==> src/rtl/ram_lsu.sv <==
// Load/store sequencer between the core MEM stage and a byte-write / word-read data RAM.
// Define LSU_ALIGN_CHECK_EN to reject misaligned halfword/word accesses.
module ram_lsu #(
  parameter int ADDR_W    = 6,
  parameter int MEM_BYTES = 64
) (
  input  logic              LSU_clk,
  input  logic              LSU_rst_n,
  input  logic              req,
  input  logic              we,
  input  logic [2:0]        funct3,
  input  logic [ADDR_W-1:0] addr,
  input  logic [31:0]       wdata,
  output logic              ready,
  output logic              done,
  output logic              err,
  output logic [31:0]       rdata,
  output logic              RAM_WE,
  output logic [ADDR_W-1:0] RAM_add,
  output logic [7:0]        RAM_in,
  input  logic [31:0]       RAM_out
);

  typedef enum logic [2:0] {
    IDLE,
    WR,
    RD,
    CAP,
    DONE
  } state_t;

  state_t            state;
  state_t            state_next;

  logic [ADDR_W-1:0] addr_q;
  logic [31:0]       wdata_q;
  logic [2:0]        size_q;
  logic [1:0]        last_k_q;
  logic [1:0]        k;
  logic              err_q;

  logic [1:0]        req_last;
  logic              code_ok;
  logic              bound_ok;
  logic              align_ok;
  logic              accept_ok;
  logic [31:0]       end_byte;

  // Index of the final byte for a size code: n-1 for n = 1/2/4.
  function automatic logic [1:0] last_index(input logic [1:0] sz);
    case (sz)
      2'b00:   return 2'd0;
      2'b01:   return 2'd1;
      default: return 2'd3;
    endcase
  endfunction

  function automatic logic [31:0] extend_load(input logic [2:0] f3, input logic [31:0] w);
    case (f3)
      3'b000:  return {{24{w[7]}}, w[7:0]};
      3'b001:  return {{16{w[15]}}, w[15:0]};
      3'b100:  return {24'd0, w[7:0]};
      3'b101:  return {16'd0, w[15:0]};
      default: return w;
    endcase
  endfunction

  // Request legality, evaluated on the live inputs while IDLE.
  always_comb begin
    req_last = last_index(funct3[1:0]);
    if (we) begin
      code_ok = (funct3 == 3'b000) || (funct3 == 3'b001) || (funct3 == 3'b010);
    end else begin
      code_ok = (funct3 != 3'b011) && (funct3 != 3'b110) && (funct3 != 3'b111);
    end
    end_byte = 32'(addr) + 32'(req_last);
    bound_ok = (end_byte <= 32'(MEM_BYTES - 1));
`ifdef LSU_ALIGN_CHECK_EN
    align_ok = !(((req_last == 2'd1) && addr[0]) ||
                 ((req_last == 2'd3) && (addr[1:0] != 2'b00)));
`else
    align_ok = 1'b1;
`endif
    accept_ok = code_ok && bound_ok && align_ok;
  end

  always_ff @(posedge LSU_clk or negedge LSU_rst_n) begin
    if (!LSU_rst_n) begin
      state <= IDLE;
    end else begin
      state <= state_next;
    end
  end

  always_comb begin
    state_next = state;
    ready      = 1'b0;
    done       = 1'b0;
    err        = 1'b0;
    RAM_WE     = 1'b0;
    RAM_add    = addr_q;
    RAM_in     = 8'd0;
    case (state)
      IDLE: begin
        ready = 1'b1;
        if (req) begin
          if (!accept_ok) begin
            state_next = DONE;
          end else if (we) begin
            state_next = WR;
          end else begin
            state_next = RD;
          end
        end
      end
      WR: begin
        RAM_WE  = 1'b1;
        RAM_add = addr_q + ADDR_W'(k);
        case (k)
          2'd0:    RAM_in = wdata_q[7:0];
          2'd1:    RAM_in = wdata_q[15:8];
          2'd2:    RAM_in = wdata_q[23:16];
          default: RAM_in = wdata_q[31:24];
        endcase
        if (k == last_k_q) begin
          state_next = DONE;
        end
      end
      RD: begin
        state_next = CAP;
      end
      CAP: begin
        state_next = DONE;
      end
      DONE: begin
        done       = 1'b1;
        err        = err_q;
        state_next = IDLE;
      end
      default: begin
        state_next = IDLE;
      end
    endcase
  end

  // Rejected requests leave the latched address alone so RAM_add stays quiet.
  always_ff @(posedge LSU_clk or negedge LSU_rst_n) begin
    if (!LSU_rst_n) begin
      addr_q   <= '0;
      wdata_q  <= 32'd0;
      size_q   <= 3'd0;
      last_k_q <= 2'd0;
      k        <= 2'd0;
      err_q    <= 1'b0;
      rdata    <= 32'd0;
    end else begin
      case (state)
        IDLE: begin
          if (req) begin
            err_q <= !accept_ok;
            k     <= 2'd0;
            if (accept_ok) begin
              addr_q   <= addr;
              wdata_q  <= wdata;
              size_q   <= funct3;
              last_k_q <= req_last;
            end
          end
        end
        WR: begin
          k <= k + 2'd1;
        end
        CAP: begin
          rdata <= extend_load(size_q, RAM_out);
        end
        default: begin
        end
      endcase
    end
  end

endmodule

==> config.mk <==
export PLATFORM = ihp-sg13g2
export DESIGN_NAME = ram_lsu
export DESIGN_NICKNAME = d
export VERILOG_FILES = /design/src/rtl/ram_lsu.sv
export SDC_FILE = /design/constraint.sdc
export NUM_CORES = 1
export LEC_CHECK = 0
export ABC_AREA = 1
export BUFFER_PORTS_ARGS = -buffer_cell sg13g2_buf_4
export CORE_AREA = 30 30 152 155
export DETAILED_ROUTE_END_ITERATION = 8
export DIE_AREA = 0 0 182 185
export PLACE_DENSITY = 0.8
export SYNTH_ARGS = -nofsm -noshare
export SYNTH_HDL_FRONTEND = slang
export SYNTH_SLANG_ARGS = --single-unit
export TNS_END_PERCENT = 5
==> constraint.sdc <==
create_clock -name LSU_clk -period 1.05 [get_ports LSU_clk]
set_input_delay 0.2625 -clock LSU_clk [delete_from_list [all_inputs] [get_ports LSU_clk]]
set_output_delay 0.2625 -clock LSU_clk [all_outputs]
set_load 0.02 [all_outputs]
==> After elaboration in Yosys (flattened, before gate mapping) <==
Cells that the tools add are included.
{ "word_totals": {"output_inout_bits": 50, "in_bits": 77, "word_cells": 63, "ff_bits": 81} }
{ "classes": {"addsub": 3, "muxes": 17, "n_eq_ne": 18, "n_lt_le_gt_ge": 1, "n_reduce_logical": 16} }
{ "op_table": {"columns": ["cell", "count"], "rows": [
  ["$pmux 32 s4", 1],
  ["$pmux 8 s3", 1],
  ["$pmux 3 s4", 1],
  ["$eq 3x1->1 const B", 3],
  ["$eq 3x2->1 const B", 3],
  ["$eq 3x3->1 const B", 3],
  ["$logic_not 3->1", 3],
  ["$mux 3", 3],
  ["$mux 8", 1],
  ["$pmux 2 s2", 2],
  ["$add 6x2->7", 1],
  ["$le 7x6->1 const B", 1],
  ["$add 6x2->6", 1],
  ["$mux 6", 1],
  ["$ne 3x3->1 const B", 2],
  ["$reduce_and 2->1", 3],
  ["$mux 1", 5],
  ["$eq 2x1->1 const B", 2],
  ["$logic_not 2->1", 2],
  ["$mux 2", 2],
  ["$ne 2x2->1 const B", 2],
  ["$logic_and 1x1->1", 3],
  ["$ne 3x2->1 const B", 1],
  ["$reduce_and 3->1", 1],
  ["6 further kinds", 7]
]} }

==> Longest topological paths before layout <==
Gate-level depths: netlist (run 1).
{ "depth": {"depth_word": 8, "depth_mapped": 9, "ltp_nobuf": 9} }

==> Worst setup path before layout (run 1) <==
OpenSTA, ideal clock, no wires.
{ "synth_path": {"kind": "register to output", "startpoint": "register state[0]", "endpoint": "output port RAM_add[4]", "path_slack_ps": -160, "path_stages_with_launch": 8, "path_buffers": 0, "arrival_time_ps": 948, "required_ps": 787, "cell_sequence": "dfrbpq_1 > inv_2 > nor2_2 > inv_2 > nor2_2 > nand3_1 > nor2b_2 > xor2_1"} }
{ "synth_between": {"elab_chain_len": 2} }
{ "synth_lines": {"columns": ["item", "line_no", "source"], "rows": [
  ["start, declared", "32", "state_t state;"],
  ["start signal, assigned", "91", "state <= state_next;"],
  ["$eq 3x1->1", "103", "case (state)"],
  ["$mux 6", "103", null],
  ["end, declared", "19", "output logic [ADDR_W-1:0] RAM_add,"]
]} }
No other way between the ends.

==> Final worst setup path (run 1) <==
{ "layout_path": {"startpoint": "register addr_q[0]", "endpoint": "output port RAM_add[4]"} }
{ "layout_between": {"elab_chain_len": 2} }
{ "layout_lines": {"columns": ["item", "line_no", "source"], "rows": [
  ["start, declared", "35", "logic [ADDR_W-1:0] addr_q;"],
  ["start signal, assigned", "163", "addr_q <= addr;"],
  ["$add 6x2->6", "118", "RAM_add = addr_q + ADDR_W'(k);"],
  ["$mux 6", "103", null]
]} }
No other way between the ends.

==> impl_metrics.tcl, run 1 <==
set metrics [dict create \
    numPortBuffers 126 \
    post-route-period-util 1.43 \
    tns_ns -13.20 \
    start_util 0.452 \
    post-place-cells 614 \
    cts_num_sinks 80 \
    grt_pass1_vias 3774 \
    hold_buffers 0 \
    cts_made_buffers 17 \
    synth_cell_types 26 \
    path_cells "nand2_2 > o21ai_1 > nand3_1 > nor2b_2 > xor2_1 > buf_4" \
    reg2reg_depth 8 \
    gp_congestion 0.585 \
    htree_levels 4 \
    critPathRequiredTime_ns 0.79 \
    nFillCells 706 \
    startpoint "addr_q[0]$_DFFE_PN0P_" \
    hold-path-cell-count 3 \
    r2r_slack_ns -0.22 \
    hold_ws_ns 0.0956 \
    cts_buffer_depth 2 \
    diodes 0 \
    min_period_ns 1.50 \
    worst_hold_startpoint "RAM_out[29]" \
    final_common_cell "buf_4" \
    slowest_delay_ns 0.20 \
    drc_errors 0 \
    wl_per_cell_um 27.1 \
    clk_pin_slew_ns 0.03 \
    grt_max_degree 17 \
    dr_wl_metal3_um 8260 \
    track_usage 0.0688 \
    slew_headroom 0.863 \
    fp.dieW_um 182 \
    outcome "finished with violations" \
    cts-root-buf "buf_4" \
    drt_iter0_markers 151 \
    crit_type "reg -> out" \
    slew_viol_final 0 \
    seq_area_sq_um 3930 \
    drive_gt1_frac 0.354 \
    startpoint_type "flip-flop" \
    arrival_ns 1.24 \
    synthTopCellsByArea "dfrbpq_1, nand2_1, o21ai_1" \
    final_nets 721 \
    ys_seq_area_frac 0.573 \
    core_area_sq_um 15100 \
    nWellTaps 0 \
    hold_class "in -> reg" \
    synth_fp_nets 491 \
    hold_path_end "rdata[29]$_DFFE_PN0P_" \
    die_y_um 185 \
    finClkSkew_ns 0.00286 \
    violations "fanout limit, setup timing" \
    area_delta_synth_final_pct 47.3 \
    total_power_mw 13.2 \
    clk_latency_ns 0.34 \
    yosysWarnings 1 \
    ioPinCount 127 \
    synth_seq_cells 80 \
    die-area_sq_um 33700 \
    avgSynthCellArea_sq_um 16.5 \
    pre_cts_slack_ns -0.320 \
    r2r_end "wdata_q[11]$_DFFE_PN0P_" \
    layout_common_cells "buf_4, nand2_1, dfrbpq_1, inv_1, buf_1" \
    fin_area_sq_um 10100 \
    report.final.setup_viol 61 \
    rr_startpoint "state[0]$_DFFE_PN0P_" \
    synth_top_area_frac 0.573 \
    setup_slack_ns -0.449 \
    fmax_mhz 667 \
    viasPerCell 5.53 \
    final_cells 642 \
    place_area_sq_um 9210 \
    antenna_found_initial 0 \
    ir_drop_uv 18400 \
    drt_first_pass_iters 4 \
    wl_metal4_um 273 \
    worst_pin_slew_ns 0.345 \
    drv_fanout 1 \
    leakagePower_nw 414 \
    yosys.area.top_type "dfrbpq_1" \
    overflow 0 \
    cp-end-kind "output port" \
    cpMaxStageDelayCell "dfrbpq_2" \
    cap_violations 0 \
    worstPathMaxFanout 3 \
    hpwlAfterDp_um 13900 \
    rows 33 \
    wl_metal2_um 8840 \
    multi_input_comb_area_sq_um 2250 \
    grt_pass1_wl_um 25700 \
    final_util 0.665 \
    rsz0062_at_grt "true" \
    antenna_left 0 \
    powerDensity_nw_per_um2 1310 \
    hold_viol 0 \
    cts_tree "built" \
    num_vias 3552 \
    totalWireLength_um 17400 \
    synthCells 414 \
    synth_area_sq_um 6840 \
]
## synthesized netlist by cell type, drive strengths merged
library cell,n
nand4,1
nor3,1
nor2,15
a22oi,40
a21oi,14
dfrbpq,80
xor2,5
nand2,83
buf,18
nand3,8
nor2b,6
and2,1
and3,1
inv,81
o21ai,50
mux2,8
nand2b,1
xnor2,1
## layout make-up
class / instances / area share
clock buffer: 17 / 0.0389
inverter: 81 / 0.0461
multi-input combinational: 235 / 0.223
timing repair buffer: 229 / 0.302
sequential: 80 / 0.390
## critical path: cells and delay by family (launching register included)
family / cells / cell delay (ns)
xor gates and xnor gates: 1 / 0.13
AOI/OAI and AO/OA: 1 / 0.13
buffers and inverters: 1 / 0.12
DFF: 1 / 0.20
and+or+nand+nor: 3 / 0.32
## worst max-delay path by stage
stage | cells past startpoint | slack [ns] | end
final | 6 | -0.45 | RAM_add[4]
after global routing | 6 | -0.55 | RAM_add[4]
after CTS | 8 | -0.43 | RAM_add[4]
after detailed placement | 8 | -0.32 | wdata_q[11]$_DFFE_PN0P_
after global placement | 8 | -0.26 | wdata_q[5]$_DFFE_PN0P_
after floorplan | 7 | -0.16 | RAM_add[4]
## timing repair
| action | in CTS | in global routing |
|---|---|---|
| gates resized for setup | 41 | 25 |
| cloned | 0 | 0 |
| pin swaps | 13 | 10 |
| setup buffers | 12 | 5 |
| setup endpoints to repair | 76 | 94 |
## routing by layer
layer,global-route usage,up-vias,part of all wire
Metal4,0,0,0.016
Metal2,0.164,1639,0.51
Metal1,-,1868,-
Metal5,0,-,0
Metal3,0.117,45,0.48
## flip-flops by register name, indices dropped and copies added, names as in the netlist
name / count
addr_q: 6
err_q: 1
k: 2
last_k_q: 2
rdata: 32
size_q: 2
state: 3
wdata_q: 32
## cell families after synthesis
group | count (synthesis) | synth area share
and+or+nand+nor | 117 | 0.135
AOI/OAI and AO/OA | 104 | 0.148
buffers and inverters | 99 | 0.110
DFF | 80 | 0.573
muxes | 8 | 0.0212
xor gates and xnor gates | 6 | 0.0127
## power by group
group	internal (mW)	switching (mW)
sequential	5.95	0.511
combinational	2.46	2.40
clock	1.15	0.758
total	9.56	3.67
(Power assumes the default switching activity.)
==> inputs of run 2 (changes only) <==
BUFFER_PORTS_ARGS = default   (was -buffer_cell sg13g2_buf_4)
CORE_AREA = 30 30 143 146   (was 30 30 152 155)
DIE_AREA = 0 0 173 176   (was 0 0 182 185)
DONT_BUFFER_PORTS = 1   (was default)
PLACE_DENSITY = 0.79   (was 0.8)
==> run 2 against run 1 <==
- the flow still finishes with violations (fanout limit, setup timing)
- sequential cell count stayed put
- critical endpoint is now RAM_add[5]
- total power shrank 8.4%
- worst hold slack lost 0.057 ns
- wire length is 10% lower
- largest power group unchanged
- sequential share of layout area is 8.9 points higher
- clock skew rose by 0.0075 ns
- combinational power shrank 31%
- largest cell class unchanged
- highest routed layer is now Metal5
- non-clock buffer count shrank 127
- die area fell by 9.6%
- setup slack lost 0.084 ns
- register-to-register slack got worse by 0.22 ns
==> impl_metrics.tcl, run 2 (synthesis results as in run 1) <==
set metrics [dict create \
    outcome "finished with violations" \
    violations "fanout limit, setup timing" \
    crit_type "reg -> out" \
    layout_common_cells "dfrbpq_1, nand2_1, inv_1, buf_1, o21ai_1" \
    cts_buffer_depth 2 \
    fmax_mhz 632 \
    path_depth 10 \
    cap_violations 0 \
    drt_first_pass_iters 4 \
    cts-root-buf "buf_4" \
    cts_num_sinks 80 \
    fin_area_sq_um 8200 \
    fp.dieW_um 173 \
    leakagePower_nw 343 \
    viasPerCell 6.03 \
    numPortBuffers 0 \
    die_y_um 176 \
    slew_viol_final 0 \
    cpMaxStageDelayCell "dfrbpq_2" \
    track_usage 0.0681 \
    hold_class "in -> async" \
    antenna_left 0 \
    clk_latency_ns 0.33 \
    min_period_ns 1.58 \
    total_power_mw 12.1 \
    drt_iter0_markers 155 \
    hpwlAfterDp_um 12200 \
    worst_pin_slew_ns 0.189 \
    report.final.setup_viol 48 \
    hold_viol 0 \
    area_delta_synth_final_pct 19.8 \
    nWellTaps 0 \
    reg2reg_depth 19 \
    path_buf_inv 4 \
    drc_errors 0 \
    rsz0062_at_grt "true" \
    crit_family "simple AND/OR/NAND/NOR gates" \
    slew_headroom 0.925 \
    r2r_end "k[1]$_DFFE_PN0P_" \
    totalWireLength_um 15600 \
    antenna_found_initial 0 \
    grt_pass1_vias 3051 \
    cts_made_buffers 17 \
    final_cells 515 \
    clk_pin_slew_ns 0.03 \
    ioPinCount 127 \
    grt_pass1_wl_um 23000 \
    cp-end-kind "output port" \
    cts_tree "built" \
    startpoint "state[0]$_DFFE_PN0P_" \
    post-route-period-util 1.51 \
    powerDensity_nw_per_um2 1480 \
    finClkSkew_ns 0.0103 \
    reg_top3 "rdata x32, wdata_q x32, addr_q x6" \
    diodes 0 \
    rows 30 \
    worstPathMaxFanout 4 \
    htree_levels 4 \
    post-place-cells 477 \
    gp_congestion 0.592 \
    place_area_sq_um 7440 \
    start_util 0.537 \
    num_vias 3107 \
    final_common_cell "dfrbpq_1" \
    die-area_sq_um 30400 \
    endpoint "RAM_add[5]" \
    wl_per_cell_um 30.3 \
    drv_fanout 1 \
    hold_ws_ns 0.0386 \
    path_cells "inv_2 > nor2_2 > inv_2 > nor2_2 > buf_2 > nand3_1 > nor2b_2 > nand3_1 > nand2_2 > buf_8" \
    r2r_slack_ns -0.44 \
    grt_max_degree 81 \
    setup_slack_ns -0.533 \
    startpoint_type "flip-flop" \
    critPathRequiredTime_ns 0.79 \
    overflow 0 \
    ir_drop_uv 17300 \
    arrival_ns 1.32 \
    drive_gt1_frac 0.181 \
    final_nets 594 \
    core_area_sq_um 12700 \
    slowest_delay_ns 0.19 \
    rr_startpoint "state[0]$_DFFE_PN0P_" \
]
-- run 2: changes by cell type in the layout (fill, tap and decap cells not counted), moves of 2 or more --
cell / previous run / this run
buf_4: 125 / 4
buf_8: 41 / 32
a21oi_1: 4 / 11
a21oi_2: 10 / 3
buf_1: 58 / 52
buf_2: 21 / 25
dlygate4sd3_1: 0 / 3
inv_1: 72 / 75
buf_16: 1 / 3
inv_2: 7 / 5
-- run 2: layer usage --
layer	part of all wire	wire, um	vias to the layer above	GRT usage
Metal5	0.00096	15	-	0
Metal3	0.46	7140	72	0.111
Metal4	0.019	299	2	0.000292
Metal2	0.52	8130	1433	0.167
Metal1	-	-	1600	-
-- run 2: power by group --
| group | switching [mW] | internal [mW] | total, mW |
|---|---|---|---|
| Sequential | 0.905 | 5.95 | 6.86 |
| Clock | 0.743 | 1.15 | 1.89 |
| Combinational | 1.75 | 1.63 | 3.37 |
| Total | 3.39 | 8.73 | 12.1 |
-- run 2: worst min path at each step --
stage | start | end | slack, ns | depth (start not counted)
2_1_floorplan | size_q[2]$_DFFE_PN0P_ | size_q[2]$_DFFE_PN0P_ | 0.27 | 2
3_3_place_gp | wdata_q[17]$_DFFE_PN0P_ | wdata_q[17]$_DFFE_PN0P_ | 0.28 | 2
3_5_place_dp | wdata_q[30]$_DFFE_PN0P_ | wdata_q[30]$_DFFE_PN0P_ | 0.28 | 2
4_1_cts | RAM_out[25] | rdata[25]$_DFFE_PN0P_ | 0.03 | 2
5_1_grt | RAM_out[19] | rdata[19]$_DFFE_PN0P_ | 0.001 | 2
6_report | LSU_rst_n | wdata_q[27]$_DFFE_PN0P_ | 0.04 | 0
-- run 2: final cells by class --
type                            instances  area (sq um)
Sequential cell                        80          3920
Timing Repair Buffer                  102          1210
Clock buffer                           17           392
Inverter                               81           455
Multi-Input combinational cell        235          2210
Fill cell                             624          4540
-- run 2: what timing repair did --
item | CTS | global route
hold endpoints to repair | 0 | 3
hold buffers | 0 | 3
resized for setup | 19 | 22
setup buffers | 16 | 5
setup endpoints to repair | 55 | 94
pin swaps | 4 | 5
-- run 2: worst register-to-register path: stages (launching register included) --
cell and delay (ns):
dfrbpq_2 0.19, inv_2 0.03, nor2_2 0.05, inv_2 0.04, nor2_2 0.09, buf_1 0.10, buf_1 0.07, buf_1 0.07
buf_1 0.07, buf_1 0.07, buf_1 0.06, buf_1 0.06, buf_1 0.06, buf_1 0.06, buf_1 0.06, buf_1 0.07
buf_2 0.07, buf_1 0.06, o21ai_1 0.05, o21ai_1 0.04
-- run 2: stage by stage --
step,util,setup TNS (ns),setup slack [ns]
3_5_place_dp,0.584,-6.35,-0.184
2_1_floorplan,-,-0.990,-0.160
3_3_place_gp,0.584,-2.64,-0.101
6_report,0.643,-8.48,-0.533
4_1_cts,0.629,-8.30,-0.494
5_1_grt,0.643,-16.06,-0.680
==> inputs of run 3 (changes only) <==
ABC_AREA = 0   (was 1)
CORE_AREA = 30 30 123 171   (was 30 30 143 146)
DIE_AREA = 0 0 153 201   (was 0 0 173 176)
GPL_TIMING_DRIVEN = 0   (was default)
PLACE_DENSITY = 0.78   (was 0.79)
==> run 3 against run 2 <==
- the run still ends with fanout limit, setup timing unresolved
- final area increased by 1.0%
- sequential power increased by 5.5%
- count of clock-buffer cells in the layout unchanged
- first-iteration DRC count decreased by 26%
==> impl_metrics.tcl, run 3 <==
set metrics [dict create \
    slew_viol_final 0 \
    rows 37 \
    synth_comb_area_leader "multiplexers" \
    synth_area_sq_um 6850 \
    grt_max_degree 81 \
    htree_levels 4 \
    use_metal3 0.111 \
    place_area_sq_um 6990 \
    slew_headroom 0.890 \
    setup_slack_ns -0.488 \
    rr_startpoint "state[2]$_DFFE_PN0P_" \
    antenna_left 0 \
    gp_congestion 0.573 \
    num_vias 2427 \
    cts_buffer_depth 2 \
    final_cells 355 \
    area_delta_synth_final_pct 20.8 \
    worstPathMaxFanout 4 \
    hold_ws_ns 0.0762 \
    synth_compound_area_frac 0.0849 \
    globalRoutemetal4Util 0 \
    hold_viol 0 \
    drv_fanout 1 \
    busiest_layer "Metal2" \
    hold_class "in -> async" \
    min_period_ns 1.54 \
    hpwlAfterDp_um 12200 \
    core_area_sq_um 13000 \
    cp-end-kind "output port" \
    overflow 0 \
    outcome "finished with violations" \
    cts_made_buffers 17 \
    reg2reg_depth 12 \
    grt_pass1_vias 2622 \
    die_y_um 201 \
    antenna_found_initial 0 \
    clk_pin_slew_ns 0.03 \
    synth_simple_gate_area_share 0.0787 \
    metal2_usage 0.172 \
    ys_seq_area_frac 0.572 \
    report.final.setup_viol 92 \
    drive_gt1_frac 0.234 \
    critPathRequiredTime_ns 0.79 \
    arrival_ns 1.28 \
    final_common_cell "dfrbpq_1" \
    pre_cts_slack_ns -0.455 \
    ioPinCount 127 \
    worst_pin_slew_ns 0.275 \
    final_nets 434 \
    cts-root-buf "buf_8" \
    ir_drop_uv 14200 \
    fmax_mhz 650 \
    drt_first_pass_iters 4 \
    leakagePower_nw 373 \
    wl_per_cell_um 43.8 \
    post-route-period-util 1.47 \
    seq_area_sq_um 3930 \
    avgSynthCellArea_sq_um 22.4 \
    grt_pass1_wl_um 22100 \
    drt_iter0_markers 115 \
    multi_input_comb_area_sq_um 2510 \
    nWellTaps 0 \
    synth_top_area_frac 0.572 \
    rsz0062_at_grt "true" \
    muxShareOfSynthArea 0.175 \
    finClkSkew_ns 0.00467 \
    startpoint "state[2]$_DFFE_PN0P_" \
    synth_seq_cells 80 \
    synthXorXnorAreaFrac 0.0191 \
    synth_fp_nets 383 \
    die-area_sq_um 30800 \
    tns_ns -21.42 \
    cts_num_sinks 80 \
    track_usage 0.0691 \
    yosysMostFrequentCell "dfrbpq_1" \
    clk_latency_ns 0.29 \
    totalWireLength_um 15500 \
    fin_area_sq_um 8280 \
    synthCells 306 \
    yosysWarnings 1 \
    start_util 0.529 \
    fp.dieW_um 153 \
    synth_flop_cell "dfrbpq_1" \
    viasPerCell 6.84 \
    r2r_slack_ns -0.39 \
    crit_type "reg -> out" \
    powerDensity_nw_per_um2 1660 \
    post-place-cells 322 \
    reg_top3 "rdata x32, wdata_q x32, addr_q x6" \
    synth_cell_types 33 \
    synthTopCellsByCount "dfrbpq_1, mux2_1, inv_1" \
    nFillCells 583 \
    numPortBuffers 0 \
    diodes 0 \
    yosys.area.top_type "dfrbpq_1" \
    cts_tree "built" \
    drc_errors 0 \
    cap_violations 0 \
    r2r_end "rdata[20]$_DFFE_PN0P_" \
    violations "fanout limit, setup timing" \
    layout_common_cells "dfrbpq_1, mux2_1, buf_16, inv_1, nand2_1" \
    startpoint_type "flip-flop" \
    synthTopCellsByArea "dfrbpq_1, mux2_1, mux4_1" \
]
run 3: changes by cell type in the layout (fill, tap and decap cells not counted), sizes merged, moves of 22 or more:
cell   change
a22oi     -22
buf       -47
inv       -56
mux2      +41
nand2     -59
o21ai     -38
run 3: cell families after synthesis:
group / after synthesis
muxes: 57
buffers and inverters: 45
AOI/OAI and AO/OA: 56
xor gates and xnor gates: 9
DFF: 80
and+or+nand+nor: 59
run 3: per-stage QoR:
step                power, mW  utilization
finish                   13.8        0.639
global route             14.3        0.639
CTS                      13.7        0.624
detailed placement       10.1        0.540
global placement         9.87        0.531
floorplan                9.25            -
run 3: worst max path at each step:
| stage | slack (ns) | end | cells past startpoint |
|---|---|---|---|
| 2_1_floorplan | -0.05 | RAM_add[5] | 4 |
| 3_3_place_gp | -0.22 | RAM_add[5] | 4 |
| 3_5_place_dp | -0.46 | wdata_q[22]$_DFFE_PN0P_ | 7 |
| 4_1_cts | -0.55 | RAM_add[5] | 4 |
| 5_1_grt | -0.55 | RAM_add[5] | 4 |
| 6_report | -0.49 | RAM_add[5] | 4 |
run 3: where the power goes:
part	switching, mW	internal (mW)
logic	1.40	1.92
registers	1.03	6.21
clock network	0.923	2.28
run 3: layout make-up:
class	instances	share of cell area
inverter	25	0.0173
multi-input combinational	181	0.303
buffer	20	0.0533
sequential	80	0.474
timing repair buffer	32	0.0612
clock buffer	17	0.0905
run 3: routing by layer:
| layer | routed length [um] | vias to the layer above |
|---|---|---|
| Metal1 | - | 1255 |
| Metal5 | 0 | - |
| Metal4 | 353 | 0 |
| Metal2 | 8030 | 1125 |
| Metal3 | 7160 | 47 |
run 3: worst max-delay path: stages, from the launching register on:
cell	delay (ns)
dfrbpq_2	0.18
nand2b_2	0.14
nor4_2	0.24
nand4_1	0.17
xnor2_1	0.25
run 3: what timing repair did:
action,4_1_cts,5_1_grt
setup endpoints to repair,89,94
pin swaps,19,20
setup buffers,9,7
hold buffers,0,0
resized for setup,54,21
